**src/rtl/countdown_pkg.sv**
```systemverilog
// Shared types and constants for the mm:ss countdown controller.
package countdown_pkg;

  // Run-control states; the encoding is visible on the STATE output.
  typedef enum logic [1:0] {
    ST_IDLE  = 2'd0,
    ST_RUN   = 2'd1,
    ST_PAUSE = 2'd2,
    ST_DONE  = 2'd3
  } state_t;

  // Largest legal value of a units digit and of a tens digit.
  localparam logic [3:0] UNIT_MAX = 4'd9;
  localparam logic [3:0] TENS_MAX = 4'd5;

  // Four BCD digits, most significant first: MM:SS.
  typedef struct packed {
    logic [3:0] m1;
    logic [3:0] m0;
    logic [3:0] s1;
    logic [3:0] s0;
  } bcd_time_t;

  // Clamp a raw nibble from the preset switches to a legal digit.
  function automatic logic [3:0] sat_bcd(input logic [3:0] value, input logic [3:0] max);
    return (value > max) ? max : value;
  endfunction

endpackage

```
**src/rtl/countdown_ctrl_bcd_down_digit.sv**
```systemverilog
// One BCD down-counting digit with parallel load and borrow out.
module bcd_down_digit #(
  parameter logic [3:0] MAX = 4'd9
) (
  input  logic       clk,
  input  logic       rst_n,
  input  logic       load,
  input  logic [3:0] load_val,
  input  logic       dec,
  output logic [3:0] digit,
  output logic       borrow
);

  // Load has priority; a decrement from zero wraps to MAX and borrows.
  // NOTE: registered state uses <= so every flop samples pre-edge values.
  always_ff @(posedge clk or negedge rst_n) begin
    if (!rst_n) begin
      digit <= 4'd0;
    end else if (load) begin
      digit <= load_val;
    end else if (dec) begin
      digit <= (digit == 4'd0) ? MAX : digit - 4'd1;
    end
  end

  assign borrow = (digit == 4'd0) && dec;

endmodule

```
**src/rtl/countdown_ctrl.sv**
```systemverilog
// Run control for the mm:ss countdown: prescaler, preset, borrow chain, FSM.
module countdown_ctrl
  import countdown_pkg::*;
#(
  parameter int TICK_DIV = 100000000
) (
  input  logic       C_CLK,
  input  logic       RST,
  input  logic       LOAD,
  input  logic [3:0] LD_M1,
  input  logic [3:0] LD_M0,
  input  logic [3:0] LD_S1,
  input  logic [3:0] LD_S0,
  input  logic       START,
  input  logic       CLR,
  output logic [3:0] D_M1,
  output logic [3:0] D_M0,
  output logic [3:0] D_S1,
  output logic [3:0] D_S0,
  output logic [1:0] STATE,
  output logic       TICK,
  output logic       DONE_P
);

  localparam int PW = $clog2(TICK_DIV);
  localparam logic [PW-1:0] PRESC_LAST = PW'(TICK_DIV - 1);

  state_t        state, state_nx;
  logic [PW-1:0] presc;
  bcd_time_t     preset, cur, ld_sat, load_val;
  logic          load_acc, start_acc, tick_ev, at_one, digits_load;
  logic          tick_nx, done_p_nx;
  logic [3:0]    borrow;

  assign cur    = '{m1: D_M1, m0: D_M0, s1: D_S1, s0: D_S0};
  assign ld_sat = '{m1: sat_bcd(LD_M1, TENS_MAX), m0: sat_bcd(LD_M0, UNIT_MAX),
                    s1: sat_bcd(LD_S1, TENS_MAX), s0: sat_bcd(LD_S0, UNIT_MAX)};

  // CLR beats LOAD beats START; LOAD is only honoured while stopped.
  assign load_acc  = LOAD && !CLR && (state == ST_IDLE || state == ST_DONE);
  assign start_acc = START && !CLR && !load_acc;
  assign tick_ev   = (state == ST_RUN) && (presc == PRESC_LAST) && !CLR;
  assign at_one    = (cur == 16'h0001);

  // borrow[3] would mean decrementing 00:00; force zero instead of wrapping.
  assign digits_load = CLR || load_acc || (start_acc && state == ST_DONE) || borrow[3];
  assign load_val    = load_acc ? ld_sat : (borrow[3] ? '0 : preset);

  bcd_down_digit #(.MAX(UNIT_MAX)) u_s0 (
    .clk(C_CLK), .rst_n(RST), .load(digits_load), .load_val(load_val.s0),
    .dec(tick_ev), .digit(D_S0), .borrow(borrow[0]));
  bcd_down_digit #(.MAX(TENS_MAX)) u_s1 (
    .clk(C_CLK), .rst_n(RST), .load(digits_load), .load_val(load_val.s1),
    .dec(borrow[0]), .digit(D_S1), .borrow(borrow[1]));
  bcd_down_digit #(.MAX(UNIT_MAX)) u_m0 (
    .clk(C_CLK), .rst_n(RST), .load(digits_load), .load_val(load_val.m0),
    .dec(borrow[1]), .digit(D_M0), .borrow(borrow[2]));
  bcd_down_digit #(.MAX(TENS_MAX)) u_m1 (
    .clk(C_CLK), .rst_n(RST), .load(digits_load), .load_val(load_val.m1),
    .dec(borrow[2]), .digit(D_M1), .borrow(borrow[3]));

  // Preset captures the saturated switch value on an accepted LOAD.
  always_ff @(posedge C_CLK or negedge RST) begin
    if (!RST) begin
      preset <= '0;
    end else if (load_acc) begin
      preset <= ld_sat;
    end
  end

  // Prescaler advances in RUN, holds in PAUSE so resume keeps the partial second.
  always_ff @(posedge C_CLK or negedge RST) begin
    if (!RST) begin
      presc <= '0;
    end else if (CLR || load_acc) begin
      presc <= '0;
    end else begin
      case (state)
        ST_RUN:   presc <= (presc == PRESC_LAST) ? '0 : presc + PW'(1);
        ST_PAUSE: presc <= presc;
        default:  presc <= '0;
      endcase
    end
  end

  // State register plus the registered TICK / DONE_P pulses.
  always_ff @(posedge C_CLK or negedge RST) begin
    if (!RST) begin
      state  <= ST_IDLE;
      TICK   <= 1'b0;
      DONE_P <= 1'b0;
    end else begin
      state  <= state_nx;
      TICK   <= tick_nx;
      DONE_P <= done_p_nx;
    end
  end

  // Next-state: reaching 00:00 on a tick outranks a coincident START.
  // NOTE: defaulting every output first keeps this block free of latches.
  always_comb begin
    state_nx = state;
    if (CLR || load_acc) begin
      state_nx = ST_IDLE;
    end else if (tick_ev && at_one) begin
      state_nx = ST_DONE;
    end else if (start_acc) begin
      case (state)
        ST_IDLE:  state_nx = (cur == '0)    ? ST_DONE : ST_RUN;
        ST_RUN:   state_nx = ST_PAUSE;
        ST_PAUSE: state_nx = ST_RUN;
        ST_DONE:  state_nx = (preset == '0) ? ST_DONE : ST_RUN;
        default:  state_nx = ST_IDLE;
      endcase
    end
  end

  // Output decode: DONE_P on any entry to DONE, including START re-entry.
  always_comb begin
    tick_nx   = tick_ev;
    done_p_nx = (state_nx == ST_DONE) && (state != ST_DONE || start_acc);
  end

  assign STATE = state;

endmodule
```
**config.mk**
```make
export PLATFORM = asap7
export DESIGN_NAME = countdown_ctrl
export DESIGN_NICKNAME = d
export VERILOG_FILES = /design/src/rtl/countdown_pkg.sv /design/src/rtl/countdown_ctrl_bcd_down_digit.sv /design/src/rtl/countdown_ctrl.sv
export SDC_FILE = /design/constraint.sdc
export NUM_CORES = 1
export LEC_CHECK = 0
export BUFFER_PORTS_ARGS = -buffer_cell BUFx4_ASAP7_75t_R
export CORE_AREA = 1 1 11.2 11.4
export CORNER = BC
export DETAILED_ROUTE_END_ITERATION = 7
export DIE_AREA = 0 0 12.2 12.4
export PLACE_DENSITY = 0.75
export SLEW_MARGIN = 5
export SYNTH_ARGS = -nofsm -noshare
export SYNTH_HDL_FRONTEND = slang
export SYNTH_SLANG_ARGS = --single-unit
```
**constraint.sdc**
```tcl
# times in ps, capacitances in fF
create_clock -name C_CLK -period 250 [get_ports C_CLK]
set_input_delay 12.5 -clock C_CLK [delete_from_list [all_inputs] [get_ports C_CLK]]
set_output_delay 12.5 -clock C_CLK [all_outputs]
set_load 2 [all_outputs]
```
==> summary.md, run 1 <==
| Metric | Value |
|---|---|
| WL final | 1.073 mm |
| CTS HTree Levels | 3 |
| Final core occ | 64.17% |
| Vias per cell | 6.717 |
| Critical path buffer and inverter count | 2 |
| Hold crit path type | in2reg |
| Most frequent cells in the layout | DFFASRHQNx1, TIEHIx1, INVx1 |
| Xor/xnor share of the synthesized area | 5.171% |
| Power Total | 0.0007803 W |
| Worst-path clk slew | 22 ps |
| WL/cell | 1.756 um |
| Worst-Margin Slew | 99.06 ps |
| CP endpoint kind | flip-flop |
| Initial DRT Pass Iterations | 3 |
| Routed Antenna Nets | 0 |
| Sequence of cells on the critical path | OR5x1 > OR3x1 > OR4x1 > BUFx6f > BUFx3 > NOR2x1 > XNOR2x2 > AO21x1 |
| Min Tclk post-route | 244.7 ps |
| Compound-Gate Fraction of Synth Area | 17.62% |
| Lkg Pwr | 35.85 nW |
| Number of buffers added on ports | 40 |
| Final Max Slew Viols | 0 |
| CP peak stage delay | 45 ps |
| GPL Wtd Cong | 0.5606 |
| Drt drc | 0 |
| Reg2reg end | u_m0.digit[0]$_DFFE_PN0P_ |
| Seq. cell area | 23.12 um2 |
| Worst Path Arrival | 276 ps |
| Chip width | 12.20 um |
| Vias | 4104 |
| Origin of the worst min-delay path | LD_S0[3] |
| Worst reg2reg setup slack | 5 ps |
| Post-CTS Resized | 0 |
| Largest cells by area after synthesis | DFFASRHQNx1, AND3x1, OA21x2 |
| Final hold violations | 0 |
| Vias in the first global route | 3815 |
| Post-synthesis simple-gate area fraction | 26.41% |
| RR Startpoint | presc[23]$_DFFE_PN0P_ |
| CP Launch Type | flip-flop |
| Non-filler cells, final | 611 |
| # diodes | 0 |
| First-pass GRT wire length | 1.782 mm |
| Worst clock skew | 3.775 ps |
| CTS tree | built |
| Worst skew pair latency | 45 ps |
| Number of CTS-inserted buffers | 9 |
| FF-to-FF path depth | 8 |
| Hold Slack | 3.241 ps |
| Max-capacitance violation count | 0 |
| Synth top area share | 43.86% |
| Largest net degree at the start of global routing | 44 |
| Highest ir drop seen on vdd | 3875 uV |
| Share of cells above drive strength 1 | 34.95% |
| Synth cell types | 32 |
| Root Driver | BUFx2 |
| Syn_area_per_cell | 0.1402 um2 |
| Required time of the critical path | 282 ps |
| Core Area | 104.2 um2 |
| Grt total ovfl | 0 |
| Area grow syn2layout | 26.77% |
| Yosys top cell by area | DFFASRHQNx1 |
| Critical-path top delay cell | DFFASRHQNx1 |
| Gr usage total | 9.090% |
| Hold path depth | 4 |
| Synth Register Bits | 61 |
| Worst setup path class | reg2reg |
| Initial Utilization | 50.62% |
| Die ar. | 151.3 um2 |
| Fillcell total | 525 |
| Cell area after synthesis | 52.72 um2 |
| Syn. warnings | 1 |
| Multi-input logic area | 25.94 um2 |
| Die Y | 12.40 um |
| Max clock buf depth | 2 |
| CP Max Fanout | 11 |
| Power Dens Cells | 11670 nW/um2 |
| Fin crit share | 97.87% |
| Critical path's top delay family | simple AND/OR/NAND/NOR gates |
| FP Rows | 38 |
| DP HPWL | 804.8 um |
| Pre-CTS setup slack | 7.685 ps |
| Ports | 41 |
| Hold endpoint | preset[3]$_DFFE_PN0P_ |
| Post-synthesis sequential area ratio | 43.86% |
| Slew headroom | 69.05% |
| Adder and majority cell fraction of the synthesized area | 0% |
| Cells after DPL | 571 |
| Final setup vio count | 0 |
| DRT iter0 DRCs | 111 |
| FMAX | 4.087 GHz |
| Final setup margin | 5.335 ps |
| # nets final | 552 |
| Syn Inst Count | 376 |
| Main combinational cell family by area after synthesis | simple AND/OR/NAND/NOR gates |
| Status | completed |
| # clock sinks | 61 |
## worst max path at each step
stage	slack [ps]	end	from	depth (start not counted)
2_1_floorplan	-4	presc[24]$_DFFE_PN0P_	presc[4]$_DFFE_PN0P_	7
3_3_place_gp	10	DONE_P$_DFF_PN0_	presc[16]$_DFFE_PN0P_	8
3_5_place_dp	8	DONE_P$_DFF_PN0_	presc[16]$_DFFE_PN0P_	8
4_1_cts	6	u_m0.digit[0]$_DFFE_PN0P_	presc[6]$_DFFE_PN0P_	8
5_1_grt	-0.04	u_m0.digit[0]$_DFFE_PN0P_	presc[6]$_DFFE_PN0P_	8
6_report	5	u_m0.digit[0]$_DFFE_PN0P_	presc[23]$_DFFE_PN0P_	8
## per-layer routing
metal,GRT usage (%),wire (um),vias to the layer above
M7,0,0,-
M6,0,0,0
M5,2.988,32,0
M4,2.184,125,36
M3,17.85,526,295
M2,21.70,388,2205
M1,-,-,1568
## tightest hold or removal path, stage by stage
cell	delay, ps
BUFx2	10
BUFx4	18
NOR2x1	13
AOI21x1	7
## power breakdown
| group | internal (W) | leakage, nW | switching [W] |
|---|---|---|---|
| clock | 0.000134 | 1.13 | 0.000126 |
| sequential | 0.000278 | 6.57 | 0.0000246 |
| combinational | 0.000114 | 28.1 | 0.000104 |
| total | 0.000526 | 35.8 | 0.000255 |
## metrics by stage
| step | TNS (ps) | instance area [um2] |
|---|---|---|
| 6_report | 0 | 66.83 |
| 5_1_grt | -0.04474 | 66.83 |
| 4_1_cts | 0 | 66.51 |
| 3_5_place_dp | 0 | 63.47 |
| 3_3_place_gp | 0 | 63.47 |
| 2_1_floorplan | -7.824 | 55.36 |
## area by class of cell
cell class / count / area share [%]
Clock buffer: 15 / 2.269
Inverter: 50 / 3.381
Multi-Input combinational cell: 248 / 38.81
Sequential cell: 61 / 34.60
Tap cell: 76 / 3.316
Tie cell: 61 / 3.992
Timing Repair Buffer: 100 / 13.63
## flip-flops by register name, summed over array words and instances, names as in the netlist
| signal | count |
|---|---|
| u_m0.digit | 4 |
| TICK | 1 |
| preset | 14 |
| u_s1.digit | 4 |
| u_m1.digit | 4 |
| DONE_P | 1 |
| presc | 27 |
| STATE | 2 |
| u_s0.digit | 4 |
## synth_stat cells
library cell,count
AOI21x1,5
AOI211x1,4
OR2x2,7
AO21x1,18
AO22x1,2
OA21x2,22
AND3x1,32
AO32x1,4
OR3x1,24
AND5x1,1
XNOR2x2,11
XOR2x2,6
DFFASRHQNx1,61
OR5x1,5
AO221x1,6
OR4x1,19
OAI22x1,1
BUFx2,11
INVx1,49
NAND2x1,21
OAI21x1,12
BUFx6f,2
INVx6,1
OA31x2,1
AND4x1,12
BUFx3,3
NOR2x1,9
TIEHIx1,1
OA211x2,7
NAND3x1,2
AND3x4,1
AND2x2,16
## cells by family after synthesis
family	count (synthesis)
other cells	1
xor+xnor	17
buf+inv	66
flops	61
simple gates	149
compound gates	82
## timing repair
item                                    in CTS  in global routing
setup buffers                                0                  2
hold buffers                                21                  2
endpoints found under the hold margin       74                  4
endpoints found under the setup margin       0                  2
Power figures use the tool's default switching activity.
==> inputs of run 2 (changes only) <==
--- a/config.mk
+++ b/config.mk
@@ -14,4 +14,6 @@
 export SLEW_MARGIN = 5
 export SYNTH_ARGS = -nofsm -noshare
 export SYNTH_HDL_FRONTEND = slang
+export SYNTH_HIERARCHICAL = 1
+export SYNTH_MINIMUM_KEEP_SIZE = 0
 export SYNTH_SLANG_ARGS = --single-unit
==> run 2 against run 1 <==
- the flow now finishes with violations (negative setup slack)
- register-to-register slack got worse by 140 ps
- die area stayed put
- synthesized cell count up 0.80%
- area after synthesis down 0.41%
- cell count up 5.9%
- via count down 2.3%
- clock power barely moved
- final area grew 5.8%
- critical path depth increased by 9
- sequential share of layout area decreased by 1.9 points
- highest routed layer unchanged
- first-iteration DRC count fell by 22%
==> summary.md, run 2 <==
| Metric | Value |
|---|---|
| Worst-Margin Slew | 107.5 ps (was 99.06 ps) |
| Final setup margin | -139.6 ps (was 5.335 ps) |
| Drt drc | 0 (unchanged) |
| Routed Antenna Nets | 0 (unchanged) |
| # nets final | 588 (was 552) |
| Largest Register | presc (unchanged) |
| Worst clock skew | 3.589 ps (was 3.775 ps) |
| Net switching power | 0.0002662 W (was 0.0002546 W) |
| Synth top area share | 44.04% (was 43.86%) |
| Post-synthesis sequential area ratio | 44.04% (was 43.86%) |
| Worst Path Arrival | 430 ps (was 276 ps) |
| Syn_area_per_cell | 0.1385 um2 (was 0.1402 um2) |
| WL final | 1.044 mm (was 1.073 mm) |
| Core Area | 104.2 um2 (unchanged) |
| First-pass GRT wire length | 1.736 mm (was 1.782 mm) |
| Worst skew pair latency | 44 ps (was 45 ps) |
| Hold crit path type | in2reg (unchanged) |
| Largest cells by area after synthesis | DFFASRHQNx1, AND3x1, AO21x1 (was DFFASRHQNx1, AND3x1, OA21x2) |
| Ports | 41 (unchanged) |
| Die Y | 12.40 um (unchanged) |
| Status | finished with violations (was completed) |
| Multi-input logic area | 26.64 um2 (was 25.94 um2) |
| Area grow syn2layout | 34.68% (was 26.77%) |
| Sw Share | 32.75% (was 32.63%) |
| Min Tclk post-route | 389.6 ps (was 244.7 ps) |
| CTS HTree Levels | 3 (unchanged) |
| Max reg flops | 27 (unchanged) |
| DRT iter0 DRCs | 87 (was 111) |
| Chip width | 12.20 um (unchanged) |
| Required time of the critical path | 291 ps (was 282 ps) |
| Worst-path clk slew | 22 ps (about the same) |
| Final setup vio count | 16 (was 0) |
| DRT M2 WL | 372 um (was 388 um) |
| Share of cells above drive strength 1 | 41.51% (was 34.95%) |
| Cells after DPL | 607 (was 571) |
| Biggest regs | presc x27, preset x14 (unchanged) |
| Number of CTS-inserted buffers | 9 (unchanged) |
| WL M4 | 70 um (was 125 um) |
| CP Launch Type | flip-flop (unchanged) |
| Most common cell in the netlist | DFFASRHQNx1 (unchanged) |
| Max clock buf depth | 2 (unchanged) |
| Vias | 4009 (was 4104) |
| Routed wl M3 | 571 um (was 526 um) |
| Synth Register Bits | 61 (unchanged) |
| RSZ-0062 raised after global routing | yes |
| Number of buffers added on ports | 40 (unchanged) |
| Largest net degree at the start of global routing | 57 (was 44) |
| Cell-internal power | 0.0005466 W (was 0.0005256 W) |
| CP endpoint kind | flip-flop (unchanged) |
| GPL Wtd Cong | 0.5347 (was 0.5606) |
| Seq. cell area | 23.12 um2 (unchanged) |
| Lkg Pwr | 40.60 nW (was 35.85 nW) |
| Max-capacitance violation count | 0 (unchanged) |
| Power Dens Cells | 11490 nW/um2 (was 11670 nW/um2) |
| Root Driver | BUFx2 (unchanged) |
| Syn. warnings | 36 (was 1) |
| Final Max Slew Viols | 0 (unchanged) |
| Initial Utilization | 50.41% (was 50.62%) |
| CP Max Fanout | 8 (was 11) |
| Initial DRT Pass Iterations | 4 (was 3) |
| Most common cell after layout, fill and taps aside | BUFx3 |
| Failing checks | negative setup slack |
| Die ar. | 151.3 um2 (unchanged) |
| Seq pwr share | 37.5% (was 38.8%) |
| CTS tree | built (unchanged) |
| Asr flop ratio synth | 100.0% (unchanged) |
| Non-filler cells, final | 647 (was 611) |
| Vias per cell | 6.196 (was 6.717) |
| Post-route cell area | 70.71 um2 (was 66.83 um2) |
| Logic gate share of total power | 30.4% (was 27.9%) |
| Synth cell types | 40 (was 32) |
| Gr usage total | 8.808% (was 9.090%) |
| WL/cell | 1.614 um (was 1.756 um) |
| Highest ir drop seen on vdd | 3784 uV (was 3875 uV) |
| FP Rows | 38 (unchanged) |
| Fillcell total | 535 (was 525) |
| Primary FF master, synth | DFFASRHQNx1 (unchanged) |
| Vias in the first global route | 3906 (was 3815) |
| Clk pwr share | 32.0% (was 33.4%) |
| # clock sinks | 61 (unchanged) |
| DP HPWL | 786.6 um (was 804.8 um) |
| Slew headroom | 66.40% (was 69.05%) |
| FMAX | 2.567 GHz (was 4.087 GHz) |
| Worst setup path class | reg2reg (unchanged) |
| Yosys top cell by area | DFFASRHQNx1 (unchanged) |
| Cell area after synthesis | 52.50 um2 (was 52.72 um2) |
| Power Total | 0.0008128 W (was 0.0007803 W) |
| Fin crit share | 155.8% (was 97.87%) |
| Placed Area | 67.04 um2 (was 63.47 um2) |
| Grt total ovfl | 0 (unchanged) |
| Synth cell count leaders | DFFASRHQNx1, INVx1, AND3x1 (unchanged) |
| Final hold violations | 0 (unchanged) |
| Syn Inst Count | 379 (was 376) |
| Most frequent cells in the layout | BUFx3, DFFASRHQNx1, TIEHIx1 (was DFFASRHQNx1, TIEHIx1, INVx1) |
| # diodes | 0 (unchanged) |
| Hold Slack | 1.618 ps (was 3.241 ps) |
run 2: cell type report:
| class | instances | share of cell area [%] |
|---|---|---|
| Sequential cell | 61 | 32.70 |
| Tie cell | 63 | 3.897 |
| Tap cell | 76 | 3.134 |
| Inverter | 49 | 3.175 |
| Multi-Input combinational cell | 250 | 37.67 |
| Timing Repair Buffer | 133 | 17.28 |
| Clock buffer | 15 | 2.144 |
run 2: final timing paths:
| path | depth (start not counted) | endpoint | startpoint | slack [ps] |
|---|---|---|---|---|
| max reg2reg | 17 | u_s0/digit[2]$_DFFE_PN0P_ | presc[18]$_DFFE_PN0P_ | -140 |
| min reg2reg | 1 | preset[4]$_DFFE_PN0P_ | preset[4]$_DFFE_PN0P_ | 42 |
| min in group asynchronous | 3 | presc[10]$_DFFE_PN0P_ | RST | 7 |
| max | 17 | u_s0/digit[2]$_DFFE_PN0P_ | presc[18]$_DFFE_PN0P_ | -140 |
| min | 4 | preset[12]$_DFFE_PN0P_ | LD_M1[2] | 2 |
| max in group asynchronous | 4 | presc[18]$_DFFE_PN0P_ | RST | 190 |
run 2: through the flow:
stage	setup TNS (ps)	util, %	setup slack (ps)
finish	-2177	67.89	-139.6
global route	-2273	67.89	-146.5
CTS	-2140	67.81	-136.9
detailed placement	-2227	64.36	-142.9
global placement	-2146	64.36	-137.9
floorplan	-2740	-	-185.7
run 2: critical path, cell delays in order (launching register included):
cell and delay [ps]:
DFFASRHQNx1 45, INVx1 11, AND4x1 23, AND4x1 28
AND4x2 30, AND3x4 21, AND3x4 20, AND3x4 21
AND3x4 21, AND3x4 21, AND3x4 21, AND3x4 21
AND3x4 22, OR4x2 17, BUFx6f 17, BUFx6f 14
NOR3x1 9, AO221x1 22
run 2: kinds of logic after synthesis:
group / count (synthesis) / share of synthesized area [%]
other cells: 6 / 0.4999
simple gates: 164 / 29.58
buf+inv: 62 / 6.276
flops: 61 / 44.04
xor+xnor: 13 / 4.054
compound gates: 73 / 15.55
run 2: power by group through the flow:
stage	logic (W)	registers [W]	clock network, W
finish	0.000247	0.000305	0.000260
global route	0.000259	0.000307	0.000274
CTS	0.000247	0.000305	0.000262
detailed placement	0.000236	0.000313	0
global placement	0.000234	0.000313	0
floorplan	0.000137	0.000324	0
run 2: what timing repair did:
action	4_1_cts	5_1_grt
hold endpoints to repair	73	1
pin swaps	6	2
hold buffers	18	1
setup buffers	5	0
gates cloned	1	0
endpoints found under the setup margin	16	16
gates resized for setup	7	1
run 2: per-layer routing:
metal  vias up  track usage, %  part of all wire [%]
M1        1601               -                     -
M2        2195           18.00                    36
M3         174           20.21                    55
M4          39           1.895                   6.7
M5           0           2.629                   2.9
M6           0               0                     0
M7           -               0                     0
==> inputs of run 3 (changes only) <==
--- a/config.mk
+++ b/config.mk
@@ -8,6 +8,7 @@
 export BUFFER_PORTS_ARGS = -buffer_cell BUFx4_ASAP7_75t_R
 export CORE_AREA = 1 1 11.2 11.4
 export CORNER = BC
+export CTS_BUF_LIST = BUFx2_ASAP7_75t_R BUFx4_ASAP7_75t_R BUFx8_ASAP7_75t_R
 export DETAILED_ROUTE_END_ITERATION = 7
 export DIE_AREA = 0 0 12.2 12.4
 export PLACE_DENSITY = 0.75
==> run 3 against run 2 <==
- total power shrank 6.5%
- die area is the same
- largest power group unchanged
- critical path depth is the same
- sequential share of layout area grew 0.16 points
- clock skew shrank 0.11 ps
- via count grew 0.45%
- cell count grew 0.15%
- setup slack gained 0.37 ps
- utilization shrank 0.32 points
- the flow still finishes with violations (negative setup slack)
- global-route usage shrank 0.085 points
- first-iteration DRC count grew 2.3%
- clock-buffer cell count shrank 2
==> summary.md, run 3 (synthesis gave the netlist of run 2 again) <==
| Metric | Value |
|---|---|
| Final hold violations | 0 (unchanged) |
| Final setup margin | -139.2 ps (was -139.6 ps) |
| CP endpoint kind | flip-flop (unchanged) |
| Final core occ | 67.57% (was 67.89%) |
| Power Dens Cells | 10800 nW/um2 (was 11490 nW/um2) |
| Worst reg2reg setup slack | -139 ps (was -140 ps) |
| Ports | 41 (unchanged) |
| Vias in the first global route | 3886 (was 3906) |
| Worst-path clk slew | 22 ps (about the same) |
| Gr usage total | 8.724% (was 8.808%) |
| Most common cell after layout, fill and taps aside | BUFx3 (unchanged) |
| CP Max Fanout | 5 (was 8) |
| # diodes | 0 (unchanged) |
| Sequence of cells on the critical path | INVx1 > AND4x1 > AND4x1 > AND4x2 > AND3x4 > AND3x4 > AND3x4 > AND3x4 > AND3x4 > AND3x4 > AND3x4 > AND3x4 > OR4x2 > BUFx6f > NOR2x2 > NAND2x1 > OA211x2 (was INVx1 > AND4x1 > AND4x1 > AND4x2 > AND3x4 > AND3x4 > AND3x4 > AND3x4 > AND3x4 > AND3x4 > AND3x4 > AND3x4 > OR4x2 > BUFx6f > BUFx6f > NOR3x1 > AO221x1) |
| Chip width | 12.20 um (unchanged) |
| Share of cells above drive strength 1 | 41.26% (was 41.51%) |
| Die Y | 12.40 um (unchanged) |
| Post-route cell area | 70.38 um2 (was 70.71 um2) |
| Most frequent cells in the layout | BUFx3, DFFASRHQNx1, TIEHIx1 (unchanged) |
| RSZ-0062 raised after global routing | yes (unchanged) |
| Root Driver | BUFx2 (unchanged) |
| Drt drc | 0 (unchanged) |
| Initial DRT Pass Iterations | 3 (was 4) |
| WL final | 1.040 mm (was 1.044 mm) |
| First-pass GRT wire length | 1.723 mm (was 1.736 mm) |
| FF-to-FF path depth | 17 (unchanged) |
| # clock sinks | 61 (unchanged) |
| Critical-path top delay cell | DFFASRHQNx1 (unchanged) |
| Core Area | 104.2 um2 (unchanged) |
| Max reg flops | 27 (unchanged) |
| Worst skew pair latency | 44 ps (about the same) |
| Number of buffers added on ports | 40 (unchanged) |
| Area grow syn2layout | 34.05% (was 34.68%) |
| GPL Wtd Cong | 0.5347 (unchanged) |
| CP peak stage delay | 45 ps (about the same) |
| Worst-Margin Slew | 108.0 ps (was 107.5 ps) |
| Critical path buffer and inverter count | 2 (was 3) |
| Highest ir drop seen on vdd | 3755 uV (was 3784 uV) |
| Grt total ovfl | 0 (unchanged) |
| Max-capacitance violation count | 0 (unchanged) |
| Final setup vio count | 16 (unchanged) |
| Largest net degree at the start of global routing | 57 (unchanged) |
| CTS HTree Levels | 3 (unchanged) |
| Vias per cell | 6.215 (was 6.196) |
| Hold path depth | 4 (unchanged) |
| Slew headroom | 66.25% (was 66.40%) |
| Die ar. | 151.3 um2 (unchanged) |
| Final Max Slew Viols | 0 (unchanged) |
| Initial Utilization | 50.41% (unchanged) |
| Routed Antenna Nets | 0 (unchanged) |
| Largest Register | presc (unchanged) |
| Required time of the critical path | 281 ps (was 291 ps) |
| Worst Path Arrival | 420 ps (was 430 ps) |
| DP HPWL | 786.6 um (unchanged) |
| Max clock buf depth | 2 (unchanged) |
| Fillcell total | 541 (was 535) |
| WL/cell | 1.605 um (was 1.614 um) |
| Critical path's top delay family | simple AND/OR/NAND/NOR gates (unchanged) |
| CP Launch Type | flip-flop (unchanged) |
| Status | finished with violations (unchanged) |
| Biggest regs | presc x27, preset x14 (unchanged) |
| Lkg Pwr | 40.27 nW (was 40.60 nW) |
| Cell mode on critical path | AND3x4 (unchanged) |
| DRT iter0 DRCs | 89 (was 87) |
| Worst setup path class | reg2reg (unchanged) |
| Number of CTS-inserted buffers | 9 (unchanged) |
| Min Tclk post-route | 389.2 ps (was 389.6 ps) |
| # nets final | 589 (was 588) |
| Vias | 4027 (was 4009) |
| Worst clock skew | 3.481 ps (was 3.589 ps) |
| Failing checks | negative setup slack (unchanged) |
| Placed Area | 67.04 um2 (unchanged) |
| Crit path depth | 17 (unchanged) |
| Fin crit share | 155.7% (was 155.8%) |
| FP Rows | 38 (unchanged) |
| Pre-CTS setup slack | -142.9 ps (unchanged) |
| FMAX | 2.569 GHz (was 2.567 GHz) |
| CTS tree | built (unchanged) |
| Hold crit path type | in2reg (unchanged) |
[run 3: final timing paths]
path / end / startpoint
max: u_s0/digit[3]$_DFFE_PN0P_ / presc[18]$_DFFE_PN0P_
min: preset[12]$_DFFE_PN0P_ / LD_M1[2]
max reg2reg: u_s0/digit[3]$_DFFE_PN0P_ / presc[18]$_DFFE_PN0P_
min reg2reg: preset[12]$_DFFE_PN0P_ / preset[12]$_DFFE_PN0P_
max in group asynchronous: presc[18]$_DFFE_PN0P_ / RST
min in group asynchronous: presc[9]$_DFFE_PN0P_ / RST
[run 3: final cells by class]
class	instances	area, um2	share of cell area [%]
flip-flops and latches	61	23.12	32.86
clock inverters	2	0.1166	0.1657
clock buffers	13	1.050	1.492
inverters	49	2.187	3.108
tie cells	63	2.756	3.915
multi-input cells	250	26.64	37.85
repair buffers	134	12.29	17.46
well taps	76	2.216	3.149
[run 3: metal layers]
layer  vias up  track usage, %  wire length, um
M1        1600               -                -
M3         171           20.15              570
M5           0           2.546               31
M2        2219           17.69              375
M4          37           1.895               63
M6           0               0                0
M7           -               0                0
[run 3: report_power, final]
group,switching [W],internal [W]
combinational,0.000117,0.000130
clock,0.000125,0.0000831
sequential,0.0000227,0.000282
[run 3: worst reg2reg max path, stage delays in order (launching register included)]
cell and delay [ps]:
DFFASRHQNx1 45, INVx1 12, AND4x1 23, AND4x1 26, AND4x2 30, AND3x4 22, AND3x4 21, AND3x4 21
AND3x4 21, AND3x4 21, AND3x4 21, AND3x4 21, AND3x4 22, OR4x2 18, BUFx6f 17, NOR2x2 9
NAND2x1 7, OA211x2 20
[run 3: what timing repair did]
action / 4_1_cts / 5_1_grt
hold endpoints to repair: 73 / 1
hold buffers: 18 / 1
pin swaps: 6 / 0
setup buffers: 4 / 1
setup endpoints to repair: 16 / 16
gates cloned: 2 / 0
gates resized for setup: 5 / 0
[run 3: stage by stage]
stage          cells  hold WS, ps  total power (W)  TNS [ps]
2_1_floorplan    436       -4.404        0.0004609     -2740
3_3_place_gp     607        37.28        0.0005470     -2146
3_5_place_dp     607        37.17        0.0005493     -2227
4_1_cts          646       0.7148        0.0007624     -2151
5_1_grt          648       0.3463        0.0007866     -2279
6_report         648        1.995        0.0007602     -2171
